## src/rtl/am2940_nibble_reader.sv

```systemverilog
// Nibble-serial read port: captures one of four 8-bit source registers on a
// plrd falling edge and presents it low nibble first, handshaked by dready.
// Optional build macro: AM2940_RD_PARITY_EN (even parity on dpar).
module am2940_nibble_reader (
    input  logic       clk,
    input  logic       rst_n,
    input  logic       plrd,
    input  logic [1:0] sel,
    input  logic [7:0] acnt,
    input  logic [7:0] areg,
    input  logic [7:0] wcnt,
    input  logic [7:0] wreg,
    input  logic       dready,
    output logic [3:0] dout,
    output logic       dvalid,
    output logic       dpar,
    output logic       busy,
    output logic       done
);

    // state | meaning
    // IDLE  | waiting for a plrd falling edge
    // LOW   | presenting shadow[3:0] until dready
    // HIGH  | presenting shadow[7:4] until dready
    // DONE  | one-cycle completion pulse, then back to IDLE
    typedef enum logic [1:0] {
        IDLE = 2'd0,
        LOW  = 2'd1,
        HIGH = 2'd2,
        DONE = 2'd3
    } state_t;

    state_t     state;
    state_t     state_nxt;
    logic       plrd_q;
    logic [7:0] shadow;
    logic [7:0] src_sel;
    logic       start;

    always_comb begin
        src_sel = acnt;
        case (sel)
            2'b00:   src_sel = acnt;
            2'b01:   src_sel = areg;
            2'b10:   src_sel = wcnt;
            2'b11:   src_sel = wreg;
            default: src_sel = acnt;
        endcase
    end

    // Edges seen outside IDLE are dropped, and plrd_q still tracks plrd, so a
    // strobe held low through a whole read cannot retrigger on return to IDLE.
    assign start = (state == IDLE) && !plrd && plrd_q;

    always_ff @(posedge clk) begin
        if (!rst_n) begin
            state  <= IDLE;
            plrd_q <= 1'b1;
            shadow <= 8'h00;
        end else begin
            state  <= state_nxt;
            plrd_q <= plrd;
            if (start) begin
                shadow <= src_sel;
            end
        end
    end

    always_comb begin
        state_nxt = state;
        case (state)
            IDLE:    if (start)  state_nxt = LOW;
            LOW:     if (dready) state_nxt = HIGH;
            HIGH:    if (dready) state_nxt = DONE;
            DONE:    state_nxt = IDLE;
            default: state_nxt = IDLE;
        endcase
    end

    always_comb begin
        dout   = 4'h0;
        dvalid = 1'b0;
        busy   = 1'b0;
        done   = 1'b0;
        case (state)
            IDLE: ;
            LOW: begin
                dout   = shadow[3:0];
                dvalid = 1'b1;
                busy   = 1'b1;
            end
            HIGH: begin
                dout   = shadow[7:4];
                dvalid = 1'b1;
                busy   = 1'b1;
            end
            DONE: begin
                busy = 1'b1;
                done = 1'b1;
            end
            default: ;
        endcase
    end

`ifdef AM2940_RD_PARITY_EN
    assign dpar = dvalid & (^dout);
`else
    assign dpar = 1'b0;
`endif

endmodule
```

## config.mk

```make
export PLATFORM = ihp-sg13g2
export DESIGN_NAME = am2940_nibble_reader
export DESIGN_NICKNAME = d
export VERILOG_FILES = /design/src/rtl/am2940_nibble_reader.sv
export SDC_FILE = /design/constraint.sdc
export NUM_CORES = 1
export LEC_CHECK = 0
export ABC_CLOCK_PERIOD_IN_PS = 960
export BUFFER_PORTS_ARGS = -buffer_cell sg13g2_buf_2
export CAP_MARGIN = 20
export CELL_PAD_IN_SITES_DETAIL_PLACEMENT = 0
export CELL_PAD_IN_SITES_GLOBAL_PLACEMENT = 1
export CORE_MARGIN = 20
export CORE_UTILIZATION = 25
export CTS_BUF_LIST = sg13g2_buf_8
export DETAILED_ROUTE_END_ITERATION = 6
export HOLD_SLACK_MARGIN = 0.15
export PLACE_DENSITY = 0.72
export SLEW_MARGIN = 20
export SYNTH_ARGS = -nofsm -noshare
export SYNTH_HDL_FRONTEND = slang
export SYNTH_SLANG_ARGS = --single-unit
```

## constraint.sdc

```tcl
create_clock -name clk -period 0.96 [get_ports clk]
set_input_delay 0 -clock clk [delete_from_list [all_inputs] [get_ports clk]]
set_output_delay 0 -clock clk [all_outputs]
set_load 0.05 [all_outputs]
```

Word level (Yosys, flattened, before mapping)
Cells that the tools add are included.

Div/mod/pow operators: 0. Reductions and logical operators: 8. Eq/ne operators: 9. $lt $le $gt $ge: 0. Bitwise logic cells: 0. Mux-type cells: 9. Shift operators: 0. Add/sub/neg operators: 0. Multiply operators: 0.

Operators with widths (count): $pmux 8 s4 (1); $eq 2x2->1 const B (4); $pmux 2 s4 (1); $pmux 4 s2 (1); $mux 2 (3); $ne 2x2->1 const B (3); $eq 2x1->1 const B (2); $logic_not 2->1 (2); $mux 1 (3); $reduce_and 3->1 (1); $reduce_or 3->1 (1); $logic_and 1x1->1 (2); $reduce_or 2->1 (1); $logic_not 1->1 (1).

Memory bits (read-only): 0. Memory bits (writable): 0. Flip-flop bits (word level): 11. Input port bits: 38. Memories kept: 0. Latch bits: 0. Output and inout port bits: 8. Word-level logic and storage cells: 29.

Depth between registers and ports, before layout
Depth in word-level cells: 5. Gate-level depth with buffers: 5. Mapped depth without buffers: 4.

Least setup slack after synthesis
Ideal clock, no wire load.

Path kind: reg2reg. From: register state[1]. To: register shadow[4]. Arrival time: 0.807 ns. Required time: 0.839 ns. Setup time: 0.121 ns. Stages on the path, launching flop included: 6. Setup slack: 0.032 ns. Buffers on the path: 1. Path through: dfrbpq_1 -> nor2_2 -> inv_2 -> o21ai_1 -> buf_4 -> o21ai_1.

Longest elaborated chain between the ends: 3.

Ends and longest elaborated chain: from (decl) (RTL line 33) `state_t state;`; from (signal assigned) (RTL line 61) `state <= state_nxt;`; $logic_not 2->1 (RTL line 53) `assign start = (state == IDLE) && !plrd && plrd_q;`; $logic_and 1x1->1 (2 in a row) (RTL line 53); to (signal assigned) (RTL line 64) `shadow <= src_sel;`; to (decl) (RTL line 36) `logic [7:0] shadow;`.

No other way between the ends. A chain may end at the register's enable or synchronous reset.

Worst setup path after layout
From: register state[1]. To: output port dout[2].

Longest elaborated chain between the ends: 2. Elaborated cells on any way between the ends: 3. Classes of those cells: 2 x eq/ne; 1 x mux.

Ends and longest elaborated chain: $eq 2x2->1 / $eq 2x1->1 (equally long branches) (RTL line 85) `case (state)`; $pmux 4 s2 (*) (RTL line 85); to (decl) (RTL line 14) `output logic [3:0] dout,`.

Every way passes the cells marked *; elsewhere a longest branch is shown, timed or not.

==> flow_summary.ini <==
[routing]
drt-metal2-wl_um = 1210
wl_per_cell_um = 23.9
route.metal4.wl_um = 10
via_count = 701
drt_iter0_drc = 22
route.detailed.drc = 0
wl_metal3_um = 2010
dr.max_layer_used = Metal4
antenna_left = 0
via_per_inst = 5.19
first_pass_iters = 4
wl_um = 3230

[timing]
slew_headroom_pct = 92.2
slew_violations = 0
fin_worst_skew_ps = 2.03
fmax_ghz = 1.16
setup_viol = 0
finalSetupTns_ps = 0
rsz0062_at_grt = no
timing.final.crit_share_pct = 89.7
drv_fanout = 0
hold_violations = 0
tightest_slew_ps = 197
min_period_ps = 861

[clock_tree]
clk_latency_ps = 120
cts_root_buf = buf_8
cts_buffers = 3
cts_buffer_depth = 2
cts_sinks = 11
cts_setup_buffers = 0
htreeDepth = 1
cts_tree = built
path_clk_slew_ps = 30

[power_and_ir_drop]
p_total_mw = 1.28
leakagePower_nw = 201
powerDensity_nw_per_um2 = 663
ir_worst_vdd_uv = 2670

[floorplan]
core_area_um2 = 4960
n_tap_cell = 0
io_pins = 46
die_area_um2 = 12800
num_rows = 18
initial_core_util_pct = 27.0
die_x_um = 113
fp.dieH_um = 113

[synth]
seq_area_frac_synth_pct = 40.2
synthDominantCellAreaShare_pct = 40.2
ys_types = 21
synth.area.top_cells = dfrbpq_1 40%, mux4_1 23%, o21ai_1 6.8%
ys_top_cells_by_count = 12 x inv_1, 11 x dfrbpq_1, 10 x o21ai_1
ys_warn_count = 1
postSynthAreaPerCell_um2 = 17.9
syn_area_um2 = 1340
yosysTopAreaCell = dfrbpq_1
synth-main-ff-cell = dfrbpq_1
ys_ff_latch = 11
yosysMostFrequentCell = inv_1
netlist_instances = 75

[global_routing]
grt_max_degree = 9
antenna_found_initial = 0
grt_overflow = 0
grt_pass1_vias = 807
grt_pass1_wl_um = 4840
track_usage_pct = 3.61

[hold_path]
hp-class = primary input to flip-flop
holdPathStages = 4

[finish]
area_growth_pct = 43.8
final_layout_size_suffix_gt1_share_pct = 40.0
num_antenna_cells = 0
layout.cells.non_filler = 135
finalCoreUtilization_pct = 38.9
fin_area_um2 = 1930
layout.nets = 174

[worst_setup_path]
r2r_cells = 4
arrival_ps = 860
required_ps = 960
path_max_fanout = 7
setup.worst_path.end_class = primary output
crit_type = flip-flop to primary output
cp-start-kind = flip-flop

[placed_design]
io_buffers = 44
placed_cell_area_um2 = 1770
place_congestion = 0.624
placed_cells_incl_taps = 127
hpwl_um = 2740

[outcome]
outcome = complete, no violations

[flow_run]
max_cap_violations = 0
[state kept, by name (all words and copies together) (netlist names)]
name,count
plrd_q,1
state,2
shadow,8
[final timing paths]
path	slack (ps)	endpoint	start
setup / recovery	100	dout[2]	state[1]
hold / removal	140	shadow[1]	plrd
setup reg to reg	120	shadow[7]	state[1]
hold reg to reg	300	shadow[0]	shadow[0]
[metrics by stage]
stage	hold slack [ps]	setup WS, ps
5_1_grt	168	29.9
6_report	141	99.2
4_1_cts	184	33.5
2_1_floorplan	96.8	32.1
3_5_place_dp	179	98.9
3_3_place_gp	179	136
[where the power goes]
group / switching [mW] / internal, mW
clock: 0.114 / 0.233
combinational: 0.124 / 0.129
sequential: 0.0161 / 0.663
[cell usage in the layout, fill, tap and decap left out]
cell           netlist  final
tielo                1      1
o21ai_1             10     10
mux4_1               8      8
a21oi_1              1      1
dfrbpq_1            11     11
buf_1                2      1
inv_2                1      1
nand4_1              8      8
nor2_2               1      1
tiehi                1     11
and2_1               2      2
buf_2                1     46
or2_1                1      1
a22oi_1              4      4
nand2b_1             4      4
inv_1               12     13
buf_8                1      3
dlygate4sd3_1        0      4
nor2b_2              0      3
nand2_1              1      1
nand3_1              1      1
[cells by family after synthesis]
| family | after synthesis | synth area share, % |
|---|---|---|
| other | 2 | 1.08 |
| buffers and inverters | 18 | 10.0 |
| DFF | 11 | 40.2 |
| muxes | 8 | 22.7 |
| and+or+nand+nor | 21 | 15.3 |
| AOI/OAI and AO/OA | 15 | 10.7 |
[worst max-delay path, stage by stage, from the launching register on]
cell,delay (ps)
dfrbpq_1,250
nor2b_2,200
a22oi_1,100
inv_1,40
buf_2,140
[repair_timing]
action	in CTS	in global routing
setup endpoints to repair	0	5
hold buffers	4	0
resized for setup	0	5
endpoints found under the hold margin	3	0
[final cells by class]
cell class,count,area [um2]
inverter,13,72.6
fill,324,3040
sequential,11,539
clock buffer,3,70.8
tie,12,87.1
multi-input combinational,44,664
clock inverter,1,5.44
timing repair buffer,51,490
[metal layers]
metal   global-route usage [%]  vias up
Metal4                       0        0
Metal2                    6.19      305
Metal3                    7.93        2
Metal1                       -      394
Metal5                       0        -
Note: power is estimated with default switching activity, not from simulation.
